## config.mk

```make
export PLATFORM = ihp-sg13g2
export DESIGN_NAME = pes_elc_scheduler
export DESIGN_NICKNAME = d
export VERILOG_FILES = /design/src/rtl/pes_elc_pkg.sv /design/src/rtl/pes_elc_scan_pick.sv /design/src/rtl/pes_elc_scheduler.sv
export SDC_FILE = /design/constraint.sdc
export NUM_CORES = 1
export LEC_CHECK = 0
export BUFFER_PORTS_ARGS = -buffer_cell sg13g2_buf_2
export CORE_UTILIZATION = 40
export CTS_CLUSTER_DIAMETER = 40
export CTS_CLUSTER_SIZE = 4
export DETAILED_ROUTE_END_ITERATION = 8
export PLACE_DENSITY_LB_ADDON = 0.2
export RECOVER_POWER = 25
export SLEW_MARGIN = 20
export SYNTH_ARGS = -nofsm -noshare
export SYNTH_HDL_FRONTEND = slang
export SYNTH_HIERARCHICAL = 1
export SYNTH_SLANG_ARGS = --single-unit
```

## constraint.sdc

```tcl
create_clock -name clk -period 2.4 [get_ports clk]
set_input_delay 0 -clock clk [delete_from_list [all_inputs] [get_ports clk]]
set_output_delay 0 -clock clk [all_outputs]
set_load 0.01 [all_outputs]
```

## src/rtl/pes_elc_pkg.sv

```systemverilog
// -----------------------------------------------------------------------------
// pes_elc_pkg
// Shared definitions for the pes_elevator call scheduler:
//   - default floor count and the scheduler FSM state encoding
//   - onehot_check      : 1 when a floor vector has exactly one bit set
//   - floor_to_idx      : one-hot floor vector -> floor index (lowest set bit)
//   - idx_to_floor      : floor index -> one-hot floor vector
// Floor vectors are carried in a MAX_FLOORS-wide container so the helpers can
// serve any NUM_FLOORS up to MAX_FLOORS; callers zero-extend on the way in.
// -----------------------------------------------------------------------------
package pes_elc_pkg;

  localparam int ELC_NUM_FLOORS = 8;
  localparam int MAX_FLOORS     = 32;
  localparam int FLOOR_IDX_W    = 5;

  typedef logic [MAX_FLOORS-1:0]  floor_vec_t;
  typedef logic [FLOOR_IDX_W-1:0] floor_idx_t;

  // Scheduler FSM encoding.
  localparam logic [1:0] ST_IDLE   = 2'd0;
  localparam logic [1:0] ST_SELECT = 2'd1;
  localparam logic [1:0] ST_MOVE   = 2'd2;
  localparam logic [1:0] ST_DWELL  = 2'd3;

  function automatic logic onehot_check(input floor_vec_t v);
    return $onehot(v);
  endfunction

  // Lowest set bit wins, so a malformed vector still maps to a legal index.
  function automatic floor_idx_t floor_to_idx(input floor_vec_t v);
    floor_idx_t idx;
    idx = '0;
    for (int i = MAX_FLOORS - 1; i >= 0; i--) begin
      if (v[i]) idx = floor_idx_t'(i);
    end
    return idx;
  endfunction

  function automatic floor_vec_t idx_to_floor(input floor_idx_t idx);
    floor_vec_t v;
    v      = '0;
    v[idx] = 1'b1;
    return v;
  endfunction

endpackage

```

## src/rtl/pes_elc_scan_pick.sv

```systemverilog
// -----------------------------------------------------------------------------
// pes_elc_scan_pick
// Combinational SCAN (sweep) target picker.
//   dir=1: nearest pending floor strictly above cur_floor; if none, reverse and
//          take the nearest pending floor strictly below.
//   dir=0: mirror image.
// Ports:
//   pending     in  outstanding calls (one bit per floor)
//   cur_floor   in  one-hot car position
//   dir         in  current sweep direction (1 = up)
//   next_target out one-hot chosen floor, 0 when nothing found
//   next_dir    out direction after the pick (flips only on reversal)
//   found       out a target was found
// The pending bit of cur_floor itself is never chosen.
// -----------------------------------------------------------------------------
module pes_elc_scan_pick
  import pes_elc_pkg::*;
#(
  parameter int NUM_FLOORS = ELC_NUM_FLOORS
) (
  input  logic [NUM_FLOORS-1:0] pending,
  input  logic [NUM_FLOORS-1:0] cur_floor,
  input  logic                  dir,
  output logic [NUM_FLOORS-1:0] next_target,
  output logic                  next_dir,
  output logic                  found
);

  floor_vec_t cur_vec;
  floor_idx_t cur_idx;
  floor_idx_t up_idx;
  floor_idx_t down_idx;
  floor_idx_t tgt_idx;
  logic       up_found;
  logic       down_found;

  always_comb begin
    cur_vec                   = '0;
    cur_vec[NUM_FLOORS-1:0]   = cur_floor;
    cur_idx                   = floor_to_idx(cur_vec);

    // Nearest above: scan downward so the lowest qualifying floor is written last.
    up_found = 1'b0;
    up_idx   = '0;
    for (int i = NUM_FLOORS - 1; i >= 0; i--) begin
      if (pending[i] && (i > int'(cur_idx))) begin
        up_found = 1'b1;
        up_idx   = floor_idx_t'(i);
      end
    end

    // Nearest below: scan upward so the highest qualifying floor is written last.
    down_found = 1'b0;
    down_idx   = '0;
    for (int i = 0; i < NUM_FLOORS; i++) begin
      if (pending[i] && (i < int'(cur_idx))) begin
        down_found = 1'b1;
        down_idx   = floor_idx_t'(i);
      end
    end

    found    = 1'b0;
    next_dir = dir;
    tgt_idx  = '0;
    if (dir) begin
      if (up_found) begin
        found   = 1'b1;
        tgt_idx = up_idx;
      end else if (down_found) begin
        found    = 1'b1;
        tgt_idx  = down_idx;
        next_dir = 1'b0;
      end
    end else begin
      if (down_found) begin
        found   = 1'b1;
        tgt_idx = down_idx;
      end else if (up_found) begin
        found    = 1'b1;
        tgt_idx  = up_idx;
        next_dir = 1'b1;
      end
    end

    next_target = found ? NUM_FLOORS'(idx_to_floor(tgt_idx)) : '0;
  end

endmodule

```

## src/rtl/pes_elc_scheduler.sv

```systemverilog
// -----------------------------------------------------------------------------
// pes_elc_scheduler
// Collects floor calls and sequences the pes_elevator car with a SCAN policy:
// IDLE -> SELECT (pick target) -> MOVE (wait for arrive, retarget on the way)
// -> DWELL (door open) -> IDLE.
// Ports:
//   clk           in  system clock, rising edge
//   reset         in  asynchronous active-high reset
//   call_req      in  per-floor call pulses (several bits per cycle allowed)
//   cur_floor     in  one-hot car position
//   arrive        in  one-cycle arrival pulse (elevator complete), MOVE only
//   over_weight   in  holds the door open
//   fire_recall   in  (ELC_FIRE_RECALL_EN only) send the car to floor 0
//   target_floor  out one-hot target, 0 when not valid
//   target_valid  out target_floor is meaningful
//   dir           out sweep direction, 1 = up
//   door_open     out high in DWELL
//   pending       out registered outstanding calls
//   pos_fault     out sticky: cur_floor seen not one-hot outside DWELL
// Optional feature: define ELC_FIRE_RECALL_EN to add the fire_recall input.
// NUM_FLOORS must not exceed pes_elc_pkg::MAX_FLOORS.
// -----------------------------------------------------------------------------
module pes_elc_scheduler
  import pes_elc_pkg::*;
#(
  parameter int NUM_FLOORS   = ELC_NUM_FLOORS,
  parameter int DWELL_CYCLES = 4,
  parameter int DWELL_W      = 3
) (
  input  logic                  clk,
  input  logic                  reset,
  input  logic [NUM_FLOORS-1:0] call_req,
  input  logic [NUM_FLOORS-1:0] cur_floor,
  input  logic                  arrive,
  input  logic                  over_weight,
`ifdef ELC_FIRE_RECALL_EN
  input  logic                  fire_recall,
`endif
  output logic [NUM_FLOORS-1:0] target_floor,
  output logic                  target_valid,
  output logic                  dir,
  output logic                  door_open,
  output logic [NUM_FLOORS-1:0] pending,
  output logic                  pos_fault
);

  localparam logic [DWELL_W-1:0] DWELL_LOAD = DWELL_W'(DWELL_CYCLES - 1);

  logic [1:0]            state;
  logic [1:0]            state_n;
  logic [DWELL_W-1:0]    dwell_cnt;
  logic [DWELL_W-1:0]    dwell_n;
  logic [NUM_FLOORS-1:0] pending_n;
  logic [NUM_FLOORS-1:0] target_n;
  logic                  valid_n;
  logic                  dir_n;
  logic                  pos_fault_n;
  logic [NUM_FLOORS-1:0] call_eff;
  logic [NUM_FLOORS-1:0] clear_mask;
  floor_vec_t            cur_vec;
  logic                  cur_ok;

  logic [NUM_FLOORS-1:0] pick_target;
  logic                  pick_dir;
  logic                  pick_found;
  logic                  retarget;

`ifdef ELC_FIRE_RECALL_EN
  localparam logic [NUM_FLOORS-1:0] FLOOR0 = NUM_FLOORS'(1);
  // Set when the current DWELL was entered by a recall arrival; such a dwell
  // holds the door open for as long as the recall lasts.
  logic recall_dwell;
  logic recall_dwell_n;
`endif

  // One picker serves both SELECT and the MOVE retarget check: in MOVE, a pick
  // in the same direction that is nearer than the current target is exactly a
  // pending floor lying between the car and the target.
  pes_elc_scan_pick #(
    .NUM_FLOORS (NUM_FLOORS)
  ) u_scan_pick (
    .pending     (pending),
    .cur_floor   (cur_floor),
    .dir         (dir),
    .next_target (pick_target),
    .next_dir    (pick_dir),
    .found       (pick_found)
  );

  // One-hot vectors compare numerically in floor order.
  assign retarget = pick_found && (pick_dir == dir) &&
                    (dir ? (pick_target < target_floor) : (pick_target > target_floor));

  assign door_open = (state == ST_DWELL);

  always_comb begin
    cur_vec                 = '0;
    cur_vec[NUM_FLOORS-1:0] = cur_floor;
    cur_ok                  = onehot_check(cur_vec);
  end

  always_comb begin
    // NOTE: every variable written here gets a default first, so no path can
    // leave one unassigned and infer a latch.
    state_n     = state;
    dwell_n     = dwell_cnt;
    target_n    = target_floor;
    valid_n     = target_valid;
    dir_n       = dir;
    pos_fault_n = pos_fault;
    call_eff    = call_req;
    clear_mask  = '0;
`ifdef ELC_FIRE_RECALL_EN
    recall_dwell_n = recall_dwell;
`endif

    case (state)
      ST_IDLE: begin
        if (pos_fault) begin
          state_n = ST_IDLE;
        end else if (!cur_ok) begin
          pos_fault_n = 1'b1;
        end else if (|(pending & cur_floor)) begin
          // Call for the floor the car already sits at: open the door directly.
          clear_mask = cur_floor;
          dwell_n    = DWELL_LOAD;
          state_n    = ST_DWELL;
        end else if (|pending) begin
          state_n = ST_SELECT;
        end
      end

      ST_SELECT: begin
        if (!cur_ok) begin
          pos_fault_n = 1'b1;
          valid_n     = 1'b0;
          target_n    = '0;
          state_n     = ST_IDLE;
        end else if (pick_found) begin
          target_n = pick_target;
          valid_n  = 1'b1;
          dir_n    = pick_dir;
          state_n  = ST_MOVE;
        end else begin
          state_n = ST_IDLE;
        end
      end

      ST_MOVE: begin
        if (!cur_ok) begin
          pos_fault_n = 1'b1;
          valid_n     = 1'b0;
          target_n    = '0;
          state_n     = ST_IDLE;
        end else if (arrive) begin
          clear_mask = target_floor;
          target_n   = '0;
          valid_n    = 1'b0;
          dwell_n    = DWELL_LOAD;
          state_n    = ST_DWELL;
        end else if (retarget) begin
          target_n = pick_target;
        end
      end

      ST_DWELL: begin
        if (|(call_req & cur_floor)) begin
          // A call for the open-door floor extends the dwell instead of
          // queueing a trip to where the car already is.
          call_eff = call_req & ~cur_floor;
          dwell_n  = DWELL_LOAD;
        end else if (over_weight) begin
          dwell_n = DWELL_LOAD;
        end else if (dwell_cnt == '0) begin
          state_n = ST_IDLE;
        end else begin
          dwell_n = dwell_cnt - DWELL_W'(1);
        end
      end

      default: state_n = ST_IDLE;
    endcase

    // Clear wins over a same-cycle call for the same floor.
    pending_n = (pending | call_eff) & ~clear_mask;

`ifdef ELC_FIRE_RECALL_EN
    if (fire_recall) begin
      pending_n = '0;
      // With a position fault the car location is unknown; stay parked.
      if (!pos_fault) begin
        if (state == ST_DWELL) begin
          // A normal dwell finishes on its own; a recall dwell stays open.
          if (recall_dwell) begin
            dwell_n = DWELL_LOAD;
            state_n = ST_DWELL;
          end
        end else if ((state == ST_MOVE) && cur_ok && arrive && cur_floor[0] &&
                     (target_floor == FLOOR0)) begin
          target_n       = '0;
          valid_n        = 1'b0;
          dir_n          = 1'b0;
          dwell_n        = DWELL_LOAD;
          state_n        = ST_DWELL;
          recall_dwell_n = 1'b1;
        end else if (cur_ok) begin
          target_n = FLOOR0;
          valid_n  = 1'b1;
          dir_n    = 1'b0;
          state_n  = ST_MOVE;
        end
      end
    end
    if (state_n != ST_DWELL) recall_dwell_n = 1'b0;
`endif
  end

  // NOTE: sequential state uses non-blocking assignments only, so every
  // register samples the pre-edge value of every other register.
  always_ff @(posedge clk or posedge reset) begin
    if (reset) begin
      state        <= ST_IDLE;
      dwell_cnt    <= '0;
      pending      <= '0;
      target_floor <= '0;
      target_valid <= 1'b0;
      dir          <= 1'b1;
      pos_fault    <= 1'b0;
    end else begin
      state        <= state_n;
      dwell_cnt    <= dwell_n;
      pending      <= pending_n;
      target_floor <= target_n;
      target_valid <= valid_n;
      dir          <= dir_n;
      pos_fault    <= pos_fault_n;
    end
  end

`ifdef ELC_FIRE_RECALL_EN
  always_ff @(posedge clk or posedge reset) begin
    if (reset) recall_dwell <= 1'b0;
    else       recall_dwell <= recall_dwell_n;
  end
`endif

endmodule

```

**After elaboration in Yosys (flattened, before gate mapping)**

Cells that the tools add are included.

- Register bits after elaboration: 24
- Latch bits: 0
- Bits in writable memories: 0
- ROM bits: 0
- Input bits: 20
- Output and inout port bits: 20
- Word-level logic and storage cells: 193
- Memories: 0

- Add/sub/neg operators: 8
- $mul: 0
- Div/mod/pow operators: 0
- $lt $le $gt $ge: 19
- Eq/ne operators: 20
- Shift operators: 0
- Multiplexer cells: 99
- Bitwise logic cells: 7
- Reduce and logical (&&, ||, !) cells: 33

Operator list:

| cell | count |
|---|---|
| two-way mux 8 bit | 13 |
| two-way mux 3 bit | 22 |
| two-way mux 5 bit | 10 |
| two-way mux 1 bit | 34 |
| AND 8 bit | 4 |
| case mux 8 bit (2 select lines) | 2 |
| two-way mux 2 bit | 13 |
| OR reduction 8 bit | 3 |
| > comparator 3 x 5 -> 1 bit, first input constant | 4 |
| less-than comparator 3 x 5 -> 1 bit, first input constant | 4 |
| logical AND 1 bit | 18 |
| != test 2 bit, second input constant | 8 |
| NOT 8 bit | 2 |
| != test 4 bit, second input constant | 3 |
| > comparator 2 x 5 -> 1 bit, first input constant | 2 |
| less-than comparator 1 x 5 -> 1 bit, first input constant | 2 |
| less-than comparator 2 x 5 -> 1 bit, first input constant | 2 |
| != test 3 bit, second input constant | 3 |
| case mux 3 bit (3 select lines) | 1 |
| AND reduction 3 bit | 3 |
| adder 1 x 1 -> 2 bit | 4 |
| > comparator 8 bit | 1 |
| less-than comparator 8 bit | 1 |
| bitwise OR 8 bit | 1 |
| other kinds (22) | 26 |

**Depth between registers and ports, before layout**

Gate-level depths: netlist of the first run.

- Depth in word-level cells: 33
- Depth in mapped cells: 16
- Gate-level depth less buffers: 14

**Hierarchy**

The synthesis of the first run kept the hierarchy.

Modules (own cells, without submodules):

| module | times used | cells each | area each (um2) | seq. area each (um2) |
|---|---|---|---|---|
| pes_elc_scheduler | 1 | 234 | 3,174.3 | 1,175.7 |
| pes_elc_scan_pick | 1 | 112 | 1,102.9 | 0.0 |

**Worst setup path after synthesis of the first run**

No wires, ideal clock.

- Path kind: input -> register
- Start: input cur_floor[2]
- End: register target_floor[6]
- Library setup time: 0.122 ns
- Arrival time: 2.082 ns
- Data required time: 2.278 ns
- Slack: 0.196 ns
- Cell stages on the path: 16
- Buffers on the path: 2
- Path through: buf_8 > nor4_2 > a21oi_1 > o21ai_1 > and4_2 > nor4_2 > a21oi_2 > and3_1 > xnor2_1 > nand2_1 > o21ai_1 > a221oi_1 > mux2_1 > a22oi_1 > buf_4 > o21ai_1

- Cells in the longest elaborated chain, start to end: 26
- Elaborated cells between the ends (all ways): 101
- Classes of those cells: add/sub: 3; order compare: 19; eq/ne: 4; mux: 56; reduce/logical: 19

Ends and longest elaborated chain:

| item | line | RTL |
|---|---|---|
| start, declared | pes_elc_scheduler.sv:33 | `input logic [NUM_FLOORS-1:0] cur_floor,` |
| two-way mux 5 bit (*) (3 in a row) | pes_elc_pkg.sv:35 | `if (v[i]) idx = floor_idx_t'(i);` |
| less-than comparator 1 x 5 -> 1 bit | pes_elc_scan_pick.sv:56 | `if (pending[i] && (i < int'(cur_idx))) begin` |
| logical AND 1 bit | pes_elc_scan_pick.sv:56 |  |
| two-way mux 1 bit (8 in a row) | pes_elc_scan_pick.sv:56 |  |
| two-way mux 3 bit | pes_elc_scan_pick.sv:69 | `end else if (down_found) begin` |
| two-way mux 5 bit | pes_elc_scan_pick.sv:66 | `if (up_found) begin` |
| two-way mux 5 bit | pes_elc_scan_pick.sv:65 | `if (dir) begin` |
| less-than comparator 5 x 6 -> 1 bit (not written as such) or >= comparator 5 x 1 -> 1 bit (tied branches) | pes_elc_pkg.sv:43 | `v[idx] = 1'b1;` |
| [... 2 more ...] | n/a |  |
| demux 1 bit (select 5 bit) | pes_elc_pkg.sv:43 |  |
| two-way mux 8 bit (*) | pes_elc_scan_pick.sv:85 | `next_target = found ? NUM_FLOORS'(idx_to_floor(tgt_idx)) : '0;` |
| net pick_target[3] | pes_elc_scheduler.sv:63 | `logic [NUM_FLOORS-1:0] pick_target;` |
| > comparator 8 bit or less-than comparator 8 bit (tied branches) | pes_elc_scheduler.sv:92 | `(dir ? (pick_target < target_floor) : (pick_target > target_floor));` |
| two-way mux 1 bit (*) | pes_elc_scheduler.sv:92 |  |
| logical AND 1 bit (*) | pes_elc_scheduler.sv:91 | `assign retarget = pick_found && (pick_dir == dir) &&` |
| != test 4 bit (no line) (*) | n/a |  |
| AND reduction 3 bit (no line) (*) | n/a |  |
| end signal, assigned | pes_elc_scheduler.sv:233 | `target_floor <= target_n;` |
| end, declared | pes_elc_scheduler.sv:39 | `output logic [NUM_FLOORS-1:0] target_floor,` |

Mark *: on every way through the listed nets, which the timed path passes. The rest lies on a longest branch. The select of a mux whose other input is x is not followed.
A chain may end at the register's enable or synchronous reset.

**Worst setup path in the final report of the first run**

- Start: register pending[3]
- End: register target_floor[6]

- Cells in the longest elaborated chain, start to end: 19
- Elaborated cells between the ends (all ways): 53
- Classes of those cells: order compare: 4; eq/ne: 3; mux: 40; reduce/logical: 6

Ends and longest elaborated chain:

| item | line | RTL |
|---|---|---|
| start, declared | pes_elc_scheduler.sv:43 | `output logic [NUM_FLOORS-1:0] pending,` |
| start signal, assigned | pes_elc_scheduler.sv:232 | `pending <= pending_n;` |
| logical AND 1 bit | pes_elc_scan_pick.sv:56 |  |
| two-way mux 2 bit or two-way mux 1 bit (tied branches) | pes_elc_scan_pick.sv:56 |  |
| two-way mux 3 bit or two-way mux 1 bit (tied branches) (4 in a row) | pes_elc_scan_pick.sv:56 |  |
| two-way mux 3 bit | pes_elc_scan_pick.sv:69 |  |
| two-way mux 5 bit | pes_elc_scan_pick.sv:66 |  |
| two-way mux 5 bit | pes_elc_scan_pick.sv:65 |  |
| less-than comparator 5 x 6 -> 1 bit (not written as such) or >= comparator 5 x 1 -> 1 bit (tied branches) | pes_elc_pkg.sv:43 |  |
| logical AND 1 bit (not written as such) | pes_elc_pkg.sv:43 |  |
| two-way mux 1 bit (not written as such) | pes_elc_pkg.sv:43 |  |
| demux 1 bit (select 5 bit) | pes_elc_pkg.sv:43 |  |
| two-way mux 8 bit (*) | pes_elc_scan_pick.sv:85 |  |
| net pick_target[5] | pes_elc_scheduler.sv:63 |  |
| > comparator 8 bit or less-than comparator 8 bit (tied branches) | pes_elc_scheduler.sv:92 |  |
| two-way mux 1 bit (*) | pes_elc_scheduler.sv:92 |  |
| logical AND 1 bit (*) | pes_elc_scheduler.sv:91 |  |
| != test 4 bit (no line) (*) | n/a |  |
| AND reduction 3 bit (no line) (*) | n/a |  |

Marked as above.

==> impl_metrics.yaml, run 1 <==
synth:
  yosysSeqAreaShare: 0.275
  synth_area_per_cell_sq_um: 12.4
  ys_ff_latch: 24
  ys_top_cells_by_count: "nor2_1 (44), o21ai_1 (35), inv_1 (31)"
  synthesis.instances: 346
  synth_warnings: 4
  synth_cell_type_count: 33
  synthTopCellsByArea: "dfrbpq_1 (27%), a22oi_1 (7.6%), nor2_1 (7.5%), o21ai_1 (7.4%), nand2_1 (5.1%)"
  synth_area_sq_um: 4280
  synth_nets: 366
  synth_top_area_frac: 0.275
  synthFlopType: "dfrbpq_1"
  synth.most_common_cell: "nor2_1"
  synth_top_area_cell: "dfrbpq_1"
power:
  cellPowerDensity_nw_per_um2: 188
  p_leak_nw: 334
  vdd_ir_drop_max_v: 0.00166
final_layout:
  finalInstanceArea_sq_um: 5080
  diodes: 0
  fillers: 623
  nets: 461
  areaGrowthSynthToFinish_pct: 18.7
  drive_above_1_share: 0.173
timing:
  fmax_mhz: 444
  period_minus_slack_ps: 2250
  slew_headroom: 0.840
  report.final.hold_viol_count: 0
  skew_ps: 3.90
  drv_slew: 0
  tightestPinTransition_ps: 400
  rsz0062_at_grt: "yes"
  setup_viol: 0
  finalCritPeriodShare: 0.938
  drv_fanout: 0
  fin_ws_ps: 148
clock_network:
  htree_levels: 2
  path_clk_slew_ps: 40
  root_buffer: "buf_4"
  clockBufferDepth: 2
  numCtsBuffers: 5
  clkLatencyLatePin_ps: 190
  cts_tree: "done"
  cts_sinks: 24
floorplan:
  tap-cell-count: 0
  die_area_sq_um: 19200
  coreArea_sq_um: 10100
  die_x_um: 138
  die_h_um: 138
  io_pins: 40
  start_util: 0.424
  rows: 26
run:
  cap_violations: 0
routing:
  avgViaCountPerCell: 6.52
  drtIter0Drc: 219
  wire_per_inst_um: 24.6
  route.layer.metal2.wl_um: 5280
  drt-pass1-iter-count: 4
  final_antenna_net_count: 0
  metal3_length_um: 4750
  vias: 2863
  drc: 0
  top_layer: "Metal4"
  route.metal4.wl_um: 773
  wirelength_um: 10800
place:
  post-dp-hpwl_um: 8430
  port_buffers: 39
  place_area_sq_um: 4750
  gp_congestion: 0.489
  dp_slack_ps: -24.5
run_status:
  status: "finished, final reports clean"
global_routing:
  antenna_found_initial: 0
  grt_pass1_wl_um: 17100
  grt_max_degree: 9
  grt.total_usage: 0.0757
  grt_pass1_vias: 2735
  grt-ovfl-total: 0
critical_path:
  cp_max_fo: 8
  reg2reg_slack_ps: 150
  cp_data_arrival_time_ps: 2330
  path_class: "register to register"
  cp-start-kind: "register"
  crit_path_end_kind: "register"
  worstPathRequired_ps: 2480
worst_hold_path:
  holdCritPathClass: "input pin to register"
## power by group
group / total [W] / internal [W] / switching [W]
logic: 0.000240 / 0.000104 / 0.000136
registers: 0.000549 / 0.000537 / 0.0000120
clock network: 0.000165 / 0.0000770 / 0.0000873
## what timing repair did
item                                   CTS  global route
pin swaps                                2            16
setup endpoints to repair                8             8
gates resized for setup                  3            20
endpoints found under the hold margin    1             0
setup buffers                            2            20
hold buffers                             1             0
## layer usage
metal | global-route usage | up-vias
Metal1 | - | 1449
Metal2 | 0.191 | 1289
Metal3 | 0.118 | 125
Metal4 | 0.00412 | 0
Metal5 | 0 | -
## critical path, cell delays in order, from the launching register on
cell and delay [ps]:
dfrbpq_2 200, nor2b_2 120, o21ai_1 90, buf_1 80, a21oi_1 110, a22oi_1 90, o21ai_1 200, inv_1 100
and3_2 150, nand2b_1 90, a221oi_1 130, a221oi_1 70, a221oi_1 180, mux2_1 220, a22oi_1 90, buf_4 140
o21ai_1 70
## per-stage QoR
| stage | instances | total power (W) | hold slack, ps | utilization | setup TNS, ps |
|---|---|---|---|---|---|
| floorplan | 346 | 0.000707 | 112 | - | 0 |
| global placement | 411 | 0.000775 | 202 | 0.471 | -2.02 |
| detailed placement | 411 | 0.000780 | 194 | 0.471 | -137 |
| CTS | 419 | 0.000947 | 3.89 | 0.482 | 0 |
| global route | 439 | 0.00100 | 12.6 | 0.503 | -663 |
| finish | 439 | 0.000954 | 10.0 | 0.503 | 0 |
## worst paths after layout
| kind | startpoint | cells after the start | to |
|---|---|---|---|
| max | pending[3]$_DFF_PP0_ | 16 | target_floor[6]$_DFFE_PP0P_ |
| min in group asynchronous | reset | 2 | target_floor[6]$_DFFE_PP0P_ |
| max in group asynchronous | reset | 3 | target_valid$_DFFE_PP0P_ |
| min reg2reg | dwell_cnt[2]$_DFFE_PP0P_ | 2 | dwell_cnt[2]$_DFFE_PP0P_ |
| max reg2reg | pending[3]$_DFF_PP0_ | 16 | target_floor[6]$_DFFE_PP0P_ |
| min | call_req[5] | 3 | pending[5]$_DFF_PP0_ |
## cells in the final DEF, fill, tap and decap left out, types with 7 or more instances in the layout
cell type / n
nor4_1: 8
a221oi_1: 7
o21ai_1: 35
nand3_1: 10
dfrbpq_2: 7
a21oi_1: 21
nor3_1: 12
nand2_1: 29
nor2_1: 42
buf_1: 53
a21o_1: 13
buf_2: 42
a22oi_1: 30
nand2b_1: 10
inv_1: 29
dfrbpq_1: 17
nor2b_1: 7
## registers in the layout, summed over array words and instances, names as in the netlist
name	cells
target_floor	8
state	2
pos_fault	1
pending	8
dwell_cnt	3
dir	1
target_valid	1
## layout make-up
cell class | count | area, sq um | area share
multi-input cells | 282 | 2850 | 0.561
inverters | 31 | 172 | 0.0339
flip-flops and latches | 24 | 1190 | 0.234
clock buffers | 5 | 72.6 | 0.0143
repair buffers | 97 | 797 | 0.157
## kinds of logic (layout without fill, tap and decap cells)
| group | Yosys count | count (layout) | synth area share |
|---|---|---|---|
| AOI/OAI and AO/OA | 107 | 107 | 0.261 |
| and+or+nand+nor | 160 | 160 | 0.339 |
| DFF | 24 | 24 | 0.275 |
| buffers and inverters | 40 | 133 | 0.0717 |
| xor gates and xnor gates | 11 | 11 | 0.0373 |
| muxes | 4 | 4 | 0.0170 |
Note: power is estimated with default switching activity, not from simulation.
==> run 2, diff against run 1 <==
- ABC_AREA: default -> 1
==> impl_metrics.yaml, run 2 <==
run_status:
  status: "finished, final reports clean"
synth:
  synth_nets: 401
  synth_area_sq_um: 4080
  synth_compound_area_frac: 0.124
  muxShareOfSynthArea: 0
  synthesis.instances: 381
  synth.most_common_cell: "nand2_1"
  ys_top_cells_by_count: "nand2_1 (120), inv_1 (52), nor2_1 (32)"
  synth_area_per_cell_sq_um: 10.7
  synthFlopType: "dfrbpq_1"
  yosysSeqAreaShare: 0.288
  synth_top_area_frac: 0.288
  synth_top_area_cell: "dfrbpq_1"
  synth_comb_area_leader: "simple AND/OR/NAND/NOR gates"
  yosys.area_share.simple: 0.496
  synth_warnings: 4
  synth_cell_type_count: 25
  ys_ff_latch: 24
  synthTopCellsByArea: "dfrbpq_1 (29%), nand2_1 (21%), inv_1 (6.9%), o21ai_1 (6.7%), nor2_1 (5.7%)"
  synth_xor_xnor_area_share: 0.00712
timing:
  skew_ps: 4.82
  period_minus_slack_ps: 2170
  setup_viol: 0
  drv_slew: 0
  report.final.hold_viol_count: 0
  setup-tns-final_ps: 0
  rsz0062_at_grt: "yes"
  drv_fanout: 0
  tightestPinTransition_ps: 235
  fmax_mhz: 462
  slew_headroom: 0.906
  finalCritPeriodShare: 0.902
global_routing:
  grt.total_usage: 0.0717
  grt_max_degree: 9
  antenna_found_initial: 0
  grt_pass1_wl_um: 15200
  grt-ovfl-total: 0
  grt_pass1_vias: 2539
final_layout:
  areaGrowthSynthToFinish_pct: 15.1
  final_cell_mix: "nand2_1 (117), inv_1 (52), buf_2 (39)"
  drive_above_1_share: 0.206
  reg_top3: "pending x8, target_floor x8, dwell_cnt x3"
  fillers: 670
  diodes: 0
  final_common_cell: "nand2_1"
  nets: 469
routing:
  avgViaCountPerCell: 5.72
  final_antenna_net_count: 0
  wirelength_um: 9480
  drt-pass1-iter-count: 4
  wire_per_inst_um: 21.2
  drc: 0
  drtIter0Drc: 168
  vias: 2559
floorplan:
  io_pins: 40
  die_area_sq_um: 18500
  die_h_um: 136
  coreArea_sq_um: 9860
  die_x_um: 136
  start_util: 0.414
  tap-cell-count: 0
  rows: 26
critical_path:
  worstPathRequired_ps: 2480
  reg2reg_slack_ps: 250
  rr_endpoint: "target_floor[0]$_DFFE_PP0P_"
  cp_top_family: "simple AND/OR/NAND/NOR gates"
  r2r_cells: 23
  worst-path-stages: 27
  cp-start-kind: "input pin"
  cp_data_arrival_time_ps: 2240
  cp_max_fo: 8
  cp_common_cell: "nor2_2"
  cp_slowest_stage_delay_ps: 160
  path_class: "input pin to register"
  slowest_stage: "nand3_1"
  cp_num_buf_inv: 4
  r2r-start: "pending[6]$_DFF_PP0_"
  crit_path_end_kind: "register"
place:
  gp_congestion: 0.469
  port_buffers: 39
  post-dp-hpwl_um: 7740
worst_hold_path:
  hold_depth: 3
  min_to: "pending[3]$_DFF_PP0_"
  hold_start: "call_req[3]"
  holdCritPathClass: "input pin to register"
clock_network:
  cts_sinks: 24
  clockBufferDepth: 2
  htree_levels: 2
  cts_tree: "done"
  clkLatencyLatePin_ps: 190
  root_buffer: "buf_4"
  path_clk_slew_ps: 50
  numCtsBuffers: 5
power:
  internal_power_w: 0.000632
  combPwrFrac: 0.146
  pwr-share-clk: 0.209
  sw_frac_of_total: 0.204
  cellPowerDensity_nw_per_um2: 169
  p_seq_frac: 0.645
  vdd_ir_drop_max_v: 0.00284
  p_leak_nw: 331
  p_sw_w: 0.000162
  finalPower_w: 0.000794
run:
  cap_violations: 0
[run 2: cell count changes after synthesis, sizes merged, moves of 6 or more]
cell / change
a22oi: -19
buf: -9
nor4: -10
inv: +29
nand3: +14
and3: -6
a21o: -13
nand2: +104
nor2b: +8
and2: -6
a21oi: -14
nor3: -11
[run 2: how the worst max path moves through the flow]
stage                 start                           to
2_1_floorplan  cur_floor[7]  target_floor[0]$_DFFE_PP0P_
3_3_place_gp   cur_floor[0]  target_floor[2]$_DFFE_PP0P_
3_5_place_dp   cur_floor[0]  target_floor[2]$_DFFE_PP0P_
4_1_cts        cur_floor[0]  target_floor[2]$_DFFE_PP0P_
5_1_grt        cur_floor[5]  target_floor[5]$_DFFE_PP0P_
6_report       cur_floor[5]  target_floor[0]$_DFFE_PP0P_
[run 2: routing by layer]
layer | global-route usage | wire length (um) | vias up
Metal2 | 0.180 | 5070 | 1156
Metal4 | 0 | 236 | 0
Metal1 | - | - | 1362
Metal5 | 0 | 0 | -
Metal3 | 0.114 | 4180 | 41
[run 2: stage by stage]
stage	utilization	instances	cell area (sq um)	hold WS, ps	setup WS [ps]
after CTS	0.469	441	4620	2.16	189
after global routing	0.476	447	4690	9.05	-35.8
final	0.476	447	4690	8.41	235
after detailed placement	0.461	436	4550	206	-2.37
after global placement	0.461	436	4550	205	69.6
after floorplan	-	381	4080	120	547
[run 2: cell type report]
class	instances	area (sq um)	area share
Inverter	60	345	0.0734
Sequential cell	24	1180	0.251
Timing Repair Buffer	61	513	0.109
Multi-Input combinational cell	297	2580	0.550
Clock buffer	5	72.6	0.0155
[run 2: worst min-delay path, delay by kind of cell]
| kind | cells | cell delay (ps) |
|---|---|---|
| buffers and inverters | 1 | 60 |
| AO/OA/AOI/OAI | 2 | 100 |
[run 2: kinds of logic after synthesis]
logic type / Yosys count
compound gates: 51
xor+xnor: 2
buf+inv: 60
flops: 24
simple gates: 244
[run 2: repair_timing]
| item | in CTS | in global routing |
|---|---|---|
| gates resized for setup | 0 | 9 |
| setup buffers | 0 | 6 |
| hold buffers | 0 | 0 |
| setup endpoints to repair | 0 | 8 |
[run 2: power groups by stage]
stage / clock network, W / registers (W) / logic (W)
after floorplan: 0 / 0.000519 / 0.0000695
after global placement: 0 / 0.000519 / 0.000111
after detailed placement: 0 / 0.000519 / 0.000112
after CTS: 0.000171 / 0.000512 / 0.000112
after global routing: 0.000187 / 0.000511 / 0.000130
final: 0.000166 / 0.000512 / 0.000116
